$ cat src/rtl/led_pattern_sequencer.sv
// LED bank animator: prescaled step tick, 4-mode pattern FSM (COUNT/SWEEP/BLINK/OFF), pause and mode button.
// Optional macro LED_PWM_EN adds a 3-bit brightness input that PWM-gates the LED outputs.
module led_pattern_sequencer #(
  parameter int SLOW  = 21,
  parameter int NLEDS = 5
) (
  input  logic             CLK,
  input  logic             RESET,
  input  logic             next_mode,
  input  logic             pause,
`ifdef LED_PWM_EN
  input  logic [2:0]       brightness,
`endif
  output logic             tick,
  output logic [1:0]       mode,
  output logic [NLEDS-1:0] LEDS
);

  localparam int PW = (NLEDS > 2) ? $clog2(NLEDS) : 1;

  typedef enum logic [1:0] {
    COUNT = 2'd0,
    SWEEP = 2'd1,
    BLINK = 2'd2,
    OFF   = 2'd3
  } mode_t;

  mode_t            state, stateNext;
  logic [SLOW-1:0]  div;
  logic [NLEDS-1:0] count, countNext;
  logic [PW-1:0]    pos, posNext;
  logic             dirDown, dirDownNext;
  logic             blink, blinkNext;
  logic             prevNext;
  logic             step, modeEdge;
  logic [NLEDS-1:0] pattern, ledsNext;

  assign step     = (div == {SLOW{1'b1}}) && !pause;
  assign modeEdge = next_mode && !prevNext;
  assign tick     = step;
  assign mode     = state;

  // A mode change restarts the new pattern from its origin and swallows a coincident step.
  always_comb begin
    stateNext   = state;
    countNext   = count;
    posNext     = pos;
    dirDownNext = dirDown;
    blinkNext   = blink;
    if (modeEdge) begin
      stateNext   = mode_t'(state + 2'd1);
      countNext   = '0;
      posNext     = '0;
      dirDownNext = 1'b0;
      blinkNext   = 1'b0;
    end else if (step) begin
      case (state)
        COUNT: countNext = count + NLEDS'(1);
        SWEEP: begin
          if (!dirDown) begin
            posNext = pos + PW'(1);
            if (posNext == PW'(NLEDS - 1)) dirDownNext = 1'b1;
          end else begin
            posNext = pos - PW'(1);
            if (posNext == '0) dirDownNext = 1'b0;
          end
        end
        BLINK:   blinkNext = !blink;
        default: ;
      endcase
    end

    case (stateNext)
      COUNT:   pattern = countNext;
      SWEEP:   pattern = NLEDS'(1) << posNext;
      BLINK:   pattern = {NLEDS{blinkNext}};
      default: pattern = '0;
    endcase
  end

`ifdef LED_PWM_EN
  logic [2:0] pwm;

  always_ff @(posedge CLK) begin
    if (RESET) pwm <= '0;
    else       pwm <= pwm + 3'd1;
  end

  // Full brightness bypasses the duty comparison so the LEDs never flicker off.
  always_comb begin
    if (brightness == 3'd7 || pwm < brightness) ledsNext = pattern;
    else                                        ledsNext = '0;
  end
`else
  assign ledsNext = pattern;
`endif

  always_ff @(posedge CLK) begin
    if (RESET) begin
      div      <= '0;
      state    <= COUNT;
      count    <= '0;
      pos      <= '0;
      dirDown  <= 1'b0;
      blink    <= 1'b0;
      prevNext <= 1'b1;
      LEDS     <= '0;
    end else begin
      prevNext <= next_mode;
      if (modeEdge)    div <= '0;
      else if (!pause) div <= div + SLOW'(1);
      state   <= stateNext;
      count   <= countNext;
      pos     <= posNext;
      dirDown <= dirDownNext;
      blink   <= blinkNext;
      LEDS    <= ledsNext;
    end
  end

endmodule

$ cat config.mk
export PLATFORM = asap7
export DESIGN_NAME = led_pattern_sequencer
export DESIGN_NICKNAME = d
export VERILOG_FILES = /design/src/rtl/led_pattern_sequencer.sv
export SDC_FILE = /design/constraint.sdc
export NUM_CORES = 1
export LEC_CHECK = 0
export BUFFER_PORTS_ARGS = -buffer_cell BUFx2_ASAP7_75t_R
export CAP_MARGIN = 30
export CORE_UTILIZATION = 24
export CORNER = TC
export CTS_BUF_LIST = BUFx16f_ASAP7_75t_R
export DETAILED_ROUTE_END_ITERATION = 6
export HOLD_SLACK_MARGIN = 8.0
export PLACE_DENSITY_LB_ADDON = 0.25
export SKIP_LAST_GASP = 1
export SLEW_MARGIN = 0
export SYNTH_ARGS = -nofsm -noshare
export SYNTH_HDL_FRONTEND = slang
export SYNTH_SLANG_ARGS = --single-unit
$ cat constraint.sdc
# times in ps, capacitances in fF
create_clock -name CLK -period 900 [get_ports CLK]
set_input_delay 135 -clock CLK [delete_from_list [all_inputs] [get_ports CLK]]
set_output_delay 135 -clock CLK [all_outputs]
set_load 3 [all_outputs]
==> results of run 1 <==
cells in the mapped netlist, drive strengths merged, types with 2 or more instances:
cell type,n,area [sq um]
AND2,19,1.72
AND3,25,2.19
AND4,2,0.204
AND5,2,0.233
AO21,5,0.452
AO31,3,0.700
AO32,2,0.233
AOI21,3,0.350
BUF,7,0.525
DFFHQN,39,11.4
INV,16,0.700
NAND2,17,1.49
NOR2,4,0.350
NOR3,4,0.642
OA21,3,0.306
OA211,5,0.583
OAI21,8,0.933
OR2,10,0.875
OR3,13,1.14
OR4,9,0.919
OR5,3,0.350
XNOR2,9,1.44
XOR2,5,0.802
final cells by class:
cell class | instances | area (sq um)
clock buffers | 6 | 1.92
clock inverters | 2 | 0.102
fillers | 520 | 84.7
inverters | 16 | 0.700
multi-input cells | 154 | 16.4
flip-flops and latches | 39 | 11.4
well taps | 80 | 2.33
repair buffers | 11 | 0.802
state kept, by name (all words and copies together), names as in the netlist:
signal,count
LEDS,5
blink,1
count,5
dirDown,1
div,21
mode,2
pos,3
prevNext,1
cell usage in the layout (no fill, tap or decap), drive strengths merged:
master,count
INV,18
AND2,19
AOI21,3
OR3,13
OAI21,8
AO211,1
AND5,2
XOR2,5
AO31,3
XNOR2,9
AND3,25
NOR3,4
NOR2,4
BUF,17
AO32,2
OR5,3
OR2,10
NAND3,1
OA21,3
DFFHQN,39
OA211,5
AO21,5
NAND2,17
AND4,2
OAI22,1
OR4,9
through the flow:
stage | instances | total power [mW]
finish | 308 | 0.126
global route | 308 | 0.129
CTS | 308 | 0.127
detailed placement | 300 | 0.0593
global placement | 300 | 0.0594
floorplan | 216 | 0.0584
per-layer routing:
metal	vias up	track usage (%)	share of wire, %
M2	1034	9.05	47
M4	13	1.39	5.6
M3	65	6.89	45
M7	-	0	0
M5	0	0.989	2.0
M6	0	0	0
M1	771	-	-
critical path, stage by stage:
cell     delay [ps]
BUFx2            21
OR5x1            71
NOR3x1           46
NAND2x1          27
INVx1            14
BUFx2            25
worst min-delay path by stage:
| stage | to | slack, ps |
|---|---|---|
| 2_1_floorplan | div[20] | 63 |
| 3_3_place_gp | div[5] | 64 |
| 3_5_place_dp | div[3] | 65 |
| 4_1_cts | div[5] | 66 |
| 5_1_grt | div[5] | 67 |
| 6_report | div[5] | 65 |
where the power goes:
part           switching [mW]  leakage (nW)  internal (mW)
Combinational         0.00299          19.7        0.00195
Sequential           0.000614          8.55         0.0525
Clock                  0.0218          3.15         0.0464
Total                  0.0254          31.4          0.101
cells by family (layout without fill, tap and decap cells):
family          count (synthesis)  after routing  share of synthesized area (%)
compound gates                 31             31                           13.6
xor+xnor                       14             14                           7.73
buf+inv                        23             35                           4.22
flops                          39             39                           39.2
simple gates                  109            109                           35.3
==> impl_results.md, run 1 <==
* Leak pwr at around 31 nW
* CP Max Fanout at 8
* Critical path required time at 765 ps
* GPL Wtd Cong at ~0.56
* PortBufs at 11
* Final HPWL DP at around 350 microns
* Wl on M2 at ~230 microns
* Place WS at between 400 and 500 ps
* Synth Flop Type: DFFHQNx1
* Yosys warnings at 1
* Critical Path End: tick
* PD cells at 3750 nW/um^2
* Sequential share of the synthesized area at 39.2%
* Antenna viol nets, final at 0
* Die width at approximately 13 microns
* Worst Setup SP: pause
* Min Tclk post-route at about 480 ps
* Count of final setup violators at 0
* DRT Pass-1 Iters at 2
* Ant diodes at 0
* Final WL at between 400 and 500 microns
* Worst Path Arrival at 343 ps
* Setup Fix Bufs, Post-CTS at 0
* Maximum VDD drop at between 1.5 and 2 mV
* Drt initial violations at 28
* Setup tns final at 0 ps
* Final instance area at ~34 sq um
* CTS tree: built
* Core Rows at 40
* Clk slew on worst S/H paths at between 10 and 15 ps
* Fraction of layout cells with a size suffix above 1 at 32.5%
* Wirelength per Cell at between 1.5 and 2 microns
* Tightest Pin Transition at around 100 ps
* Die area at roughly 170 sq um
* Post-DP Area at between 30 and 40 sq um
* DRC Markers at 0
* Worst reg-to-reg setup slack at roughly 550 ps
* Min-delay worst type: flip-flop to flip-flop
* Worst hold path depth at 2
* Hold WS at approximately 65 ps
* Global route overflow at 0
* CTS max path bufs at 2
* F_max at roughly 2100 MHz
* Vias at 1883
* FFs w/ async S/R, synth at 0%
* Final core utilization at approximately 28%
* Slew Limit Headroom at 67.2%
* Num Clock Sinks at 39
* Fin crit share at between 50% and 60%
* M3 WL at about 230 microns
* Num CTS Buffers at 5
* Total Nets Final at roughly 230
* RR Endpoint: LEDS[1]
* Initial core utilization at between 20% and 30%
* Pins Over Slew Limit at 0
* M4 Wirelength at roughly 28 microns
* I/O pins at 12
* Post-cts sizing count at 0
* Count of cell types in the netlist at 29
* Cts hold-fix bufs at 0
* Reg-to-Reg Start: div[1]
* Global-route wire length before repair at roughly 810 microns
* Net Count, Synth at 220
* Crit start category: primary input
* Clock latency at the later pin of the worst-skew pair at approximately 40 ps
* Worst Slack Setup Final at approximately 420 ps
* Hold wc startpoint: div[5]
* Setup crit end kind: output port
* Register-to-Register Path Depth at 6
* Clock skew at between 2 and 3 ps
* H-tree lvl count at 2
* Crit Path Class: primary input to output port
* Largest net degree at the start of global routing at 31
* Vias/cell at 6.11
* Total Routing Usage GR at roughly 3.7%
* Die Height at about 13 microns
* Vias in the first global route at about 1800
* Gate Count Post-Synth at 216
* Setup repair after global routing missed its margin: no
* Mapped Avg Cell Area at 0.134 sq um
* Status: complete, no violations
* Area Overhead vs Synth at 16.0%
* Final-report hold violation count at 0
* Max-cap violation count at 0
* Root Buffer Master: BUFx16f
* #FFs+latches synth at 39
* Cell Area, Synth at a little under 30 sq um
* Core footprint at ~120 sq um
(Power assumes the default switching activity.)
==> inputs of run 2 (changes only) <==
--- a/config.mk
+++ b/config.mk
@@ -5,6 +5,7 @@
 export SDC_FILE = /design/constraint.sdc
 export NUM_CORES = 1
 export LEC_CHECK = 0
+export ABC_AREA = 1
 export BUFFER_PORTS_ARGS = -buffer_cell BUFx2_ASAP7_75t_R
 export CAP_MARGIN = 30
 export CORE_UTILIZATION = 24
==> constraint.sdc (replaced) <==
# times in ps, capacitances in fF
create_clock -name CLK -period 390 [get_ports CLK]
set_input_delay 58.5 -clock CLK [delete_from_list [all_inputs] [get_ports CLK]]
set_output_delay 58.5 -clock CLK [all_outputs]
set_load 3 [all_outputs]
==> impl_results.md, run 2 <==
* Leak pwr at 34.7 nW
* Fraction of layout cells with a size suffix above 1 at ~25%
* H-tree lvl count at 2
* Largest stage delay, worst path at between 70 and 80 ps
* Busiest grt layer: M2
* Core footprint at ~140 sq um
* Setup crit end kind: output port
* Top-area cell type share of the netlist area at between 30 and 40%
* Power Total at 0.285 mW
* Ant diodes at 0
* Yosys warnings at 1
* Most frequent cells in the layout: 44 x INVx1, 39 x DFFHQNx1, 33 x NOR2x1, 23 x AOI21x1, 22 x AND3x1
* Fillers at 644
* Area Overhead vs Synth at 14.4%
* Count of cell types in the netlist at 28
* Die Height at 13.9 microns
* Worst Path Arrival at around 290 ps
* Max reg flops at 21
* FFs w/ async S/R, synth at 0%
* Cts hold-fix bufs at 0
* Final WL at 531 microns
* Status: complete, no violations
* Vias at about 2000
* Gate Count Post-Synth at around 280
* Routing usage on M3 at under 10%
* Setup Fix Bufs, Post-CTS at 0
* Global route overflow at 0
* Vias in the first global route at just over 2000
* Count of final setup violators at 0
* Clk slew on worst S/H paths at roughly 12 ps
* I/O pins at 12
* Hold wc startpoint: next_mode
* CP top delay family: simple AND/OR/NAND/NOR gates
* CP Max Fanout at 10
* CP Buf/Inv Count at 1
* CTS max path bufs at 2
* FF+latch area at 11.4 sq um
* Ranking of synthesized cells by area: DFFHQNx1 34%, NOR2x1 8.5%, AOI21x1 7.9%
* M2 Use GR at between 8 and 9%
* Net Count, Synth at approximately 280
* #FFs+latches synth at 39
* Synth Flop Type: DFFHQNx1
* Leading cell type in the layout, fill and taps excluded: INVx1
* Total Nets Final at around 290
* Fin crit share at between 80% and 90%
* Tightest Pin Transition at about 110 ps
* Reg-to-Reg Start: div[8]
* Most Frequent Cell on Critical Path: NOR2x2
* M4 usage at roughly 1.4%
* CP cell instances: NOR2x2 > NAND2x2 > NOR2x2 > AND3x1 > BUFx2
* DRT Pass-1 Iters at 2
* Wirelength per Cell at 1.41 microns
* Maximum VDD drop at roughly 2.5 mV
* Antenna viol nets, final at 0
* Initial core utilization at between 20% and 30%
* Vias/cell at around 5.3
* Worst Setup SP: div[8]
* Die area at just under 200 sq um
* Final-report hold violation count at 0
* Slew Limit Headroom at about two thirds
* Num Clock Sinks at 39
* Num CTS Buffers at 5
* Total Routing Usage GR at about 3.7%
* GPL Wtd Cong at ~0.51
* Min Tclk post-route at 344 ps
* Core Rows at 43
* Final HPWL DP at about 420 microns
* F_max at between 2000 and 3000 MHz
* Setup tns final at 0 ps
* Clock latency at the later pin of the worst-skew pair at around 41 ps
* Crit Path Class: flip-flop to output port
* Cell Area, Synth at 33.8 sq um
* Global-route wire length before repair at a little over 900 microns
* Die width at roughly 14 microns
* Pins Over Slew Limit at 0
* Clock skew at 3.62 ps
* Setup repair after global routing missed its margin: no
* Min-delay worst type: primary input to flip-flop
* Post-cts sizing count at 0
* Mapped Avg Cell Area at 0.123 sq um
* Max-cap violation count at 0
* PD cells at around 7400 nW/um^2
* Crit start category: flip-flop
* Reg with most FFs: div
* Slowest CP cell: AND3x1
* Root Buffer Master: BUFx16f
* Largest regs: div: 21 flops, LEDS: 5 flops, count: 5 flops
* DRC Markers at 0
* Commonest cells post-synth: 44 x INVx1, 39 x DFFHQNx1, 33 x NOR2x1, 23 x AOI21x1, 22 x AND3x1
* CTS tree: built
* Area of the multi-input gates at 19.8 sq um
* Post-synth top area cell: DFFHQNx1
* Drt initial violations at 30
* Critical path required time at around 330 ps
* Largest net degree at the start of global routing at 15
* PortBufs at 11
* Top-count cell post-synth: INVx1
* Sequential share of the synthesized area at roughly a third
==> run 2: cell types whose count changed in the layout (fill, tap and decap cells not counted), sizes merged, moves of 8 or more <==
| cell | previous run | this run |
|---|---|---|
| NOR2 | 4 | 43 |
| INV | 18 | 51 |
| AOI21 | 3 | 23 |
| OR3 | 13 | 2 |
| OR4 | 9 | 0 |
| XNOR2 | 9 | 1 |
==> run 2: cells by family after synthesis <==
logic type	count (synthesis)	share of synthesized area [%]
AO/OA/AOI/OAI	59	19.6
flip-flops	39	33.7
AND/OR/NAND/NOR	117	35.7
buffers and inverters	53	7.77
XOR/XNOR	7	3.32
==> run 2: layout make-up <==
class / count / area share (%)
Clock buffer: 5 / 4.15
Tap cell: 86 / 6.49
Clock inverter: 3 / 0.755
Inverter: 48 / 5.66
Sequential cell: 39 / 29.4
Multi-Input combinational cell: 183 / 51.2
Timing Repair Buffer: 12 / 2.30
==> run 2: power breakdown <==
| group | total (mW) | switching, mW | leakage [nW] | internal (mW) |
|---|---|---|---|---|
| logic | 0.0145 | 0.00952 | 23.2 | 0.00496 |
| registers | 0.122 | 0.00106 | 8.55 | 0.121 |
| clock network | 0.148 | 0.0551 | 2.92 | 0.0932 |
==> run 2: layer usage <==
metal | vias to the layer above | wire length [microns]
M1 | 899 | -
M2 | 1064 | 242
M3 | 38 | 257
M4 | 9 | 22
M5 | 0 | 10
M6 | 0 | 0
M7 | - | 0
==> run 2: worst paths after layout <==
| path | to | slack (ps) | depth (start not counted) |
|---|---|---|---|
| worst max-delay path | tick | 46 | 5 |
| worst min-delay path | prevNext | 44 | 2 |
| worst max register to register | LEDS[1] | 79 | 8 |
| worst min register to register | div[5] | 58 | 1 |
==> run 2: metrics by stage <==
step                      hold WS, ps  cells  area (sq um)  worst slack [ps]  utilization (%)
after floorplan                  56.2    275          33.8               112                -
after global placement           58.3    368          36.7              70.2             26.7
after global routing             43.6    376          38.6              32.0             28.1
after CTS                        42.6    376          38.6              42.1             28.1
final                            43.8    376          38.6              45.6             28.1
after detailed placement         58.5    368          36.7              69.7             26.7
==> inputs of run 3 (changes only) <==
==> constraint.sdc (replaced) <==
# times in ps, capacitances in fF
create_clock -name CLK -period 380 [get_ports CLK]
set_input_delay 57 -clock CLK [delete_from_list [all_inputs] [get_ports CLK]]
set_output_delay 57 -clock CLK [all_outputs]
set_load 3 [all_outputs]
==> impl_results.md, run 3 (same netlist as run 2, synthesis figures left out) <==
* Antenna viol nets, final at 0
* Reg with most FFs: div
* Core Rows at between 40 and 50
* Largest net degree at the start of global routing at 17
* Worst Slack Setup Final at 37.3 ps
* Crit start category: flip-flop
* Die area at between 150 and 200 sq um
* Maximum VDD drop at between 2 and 2.5 mV
* Fin crit share at roughly 90%
* I/O pins at 12
* Leading cell type in the layout, fill and taps excluded: INVx1
* Cts hold-fix bufs at 0
* Count of final setup violators at 0
* Crit Path Class: flip-flop to output port
* Busiest grt layer: M2
* Fillers at about 650
* Area of the multi-input gates at between 15 and 20 sq um
* Setup repair after global routing missed its margin: no
* CTS max path bufs at 2
* Num Clock Sinks at 39
* H-tree lvl count at 2
* Slew Limit Headroom at about two thirds
* Final instance area at 38.6 sq um
* Post-Layout Cell Count at 376
* Final-report hold violation count at 0
* Global route overflow at 0
* Min Tclk post-route at 343 ps
* Vias/cell at ~5.4
* F_max at slightly below 3000 MHz
* GPL Wtd Cong at around 0.51
* M2 Use GR at about 8%
* Ant diodes at 0
* Setup tns final at 0 ps
* Final WL at approximately 540 microns
* PortBufs at 11
* Post-cts sizing count at 0
* Clk slew on worst S/H paths at ~11 ps
* Setup Fix Bufs, Post-CTS at 0
* Critical path required time at approximately 320 ps
* Worst Path Arrival at 286 ps
* Most frequent cells in the layout: 44 x INVx1, 39 x DFFHQNx1, 33 x NOR2x1, 23 x AOI21x1, 22 x AND3x1
* Wirelength per Cell at 1.42 microns
* Pins Over Slew Limit at 0
* Total Nets Final at approximately 290
* Drt initial violations at 36
* Max-cap violation count at 0
* Die Height at ~14 microns
* Die width at around 14 microns
* Routing usage on M3 at under 10%
* Final HPWL DP at roughly 420 microns
* Num CTS Buffers at 5
* Hold WS at 42.1 ps
* FF+latch area at about 11 sq um
* Vias in the first global route at 1989
* Clock skew at around 2.6 ps
* DRC Markers at 0
* Final core utilization at around 28%
* Place WS at just under 60 ps
* Placed Cells at roughly 370
* Global-route wire length before repair at ~890 microns
* CTS tree: built
* CP Max Fanout at 10
* Clock latency at the later pin of the worst-skew pair at around 41 ps
* Largest regs: div: 21 flops, LEDS: 5 flops, count: 5 flops
* Fraction of layout cells with a size suffix above 1 at roughly a quarter
* Setup crit end kind: output port
* Leak pwr at around 35 nW
* Status: complete, no violations
* Min-delay worst type: primary input to flip-flop
* Initial core utilization at 24.6%
* M4 usage at 1.44%
* Root Buffer Master: BUFx16f
* Post-DP Area at between 30 and 40 sq um
* Total Routing Usage GR at 3.61%
* Tightest Pin Transition at 110 ps
* Core footprint at between 100 and 150 sq um
* PD cells at 7510 nW/um^2
* Power Total at 0.290 mW
* Vias at between 2000 and 2500
* Area Overhead vs Synth at 14.2%
* Max reg flops at 21
* DRT Pass-1 Iters at 2
## run 3: cell count changes in the layout (fill, tap and decap cells not counted)
cell   before  now
INVx2       2    3
INVx5       1    0
## run 3: cell type report
class / instances / area share [%]
multi-input combinational: 183 / 51.2
timing repair buffer: 12 / 2.31
clock buffer: 5 / 4.16
sequential: 39 / 29.5
inverter: 48 / 5.67
clock inverter: 3 / 0.642
tap: 86 / 6.50
## run 3: critical path, cell delays in order (launching register included)
cell      delay [ps]
DFFHQNx1          68
NOR2x2            22
NAND2x2           15
NOR2x2            22
AND3x1            72
BUFx2             43
## run 3: power breakdown
part / leakage (nW) / switching, mW / internal, mW / total, mW
combinational: 23.2 / 0.00974 / 0.00508 / 0.0148
clock: 2.84 / 0.0550 / 0.0946 / 0.150
sequential: 8.55 / 0.00110 / 0.124 / 0.125
total: 34.6 / 0.0658 / 0.224 / 0.290
## run 3: metal layers
| layer | routed length, microns | up-vias | share of wire (%) |
|---|---|---|---|
| M7 | 0 | - | 0 |
| M6 | 0 | 0 | 0 |
| M5 | 9 | 0 | 1.7 |
| M4 | 27 | 10 | 5.0 |
| M3 | 259 | 33 | 48 |
| M2 | 237 | 1093 | 44 |
| M1 | - | 899 | - |
## run 3: path summary, 6_finish.rpt
path                                 from  endpoint  slack, ps  depth (start not counted)
worst max-delay path              div[16]      tick         37                          5
worst min-delay path            next_mode  prevNext         42                          2
worst max register to register    div[16]   LEDS[3]         67                          8
worst min register to register     div[5]    div[5]         58                          1
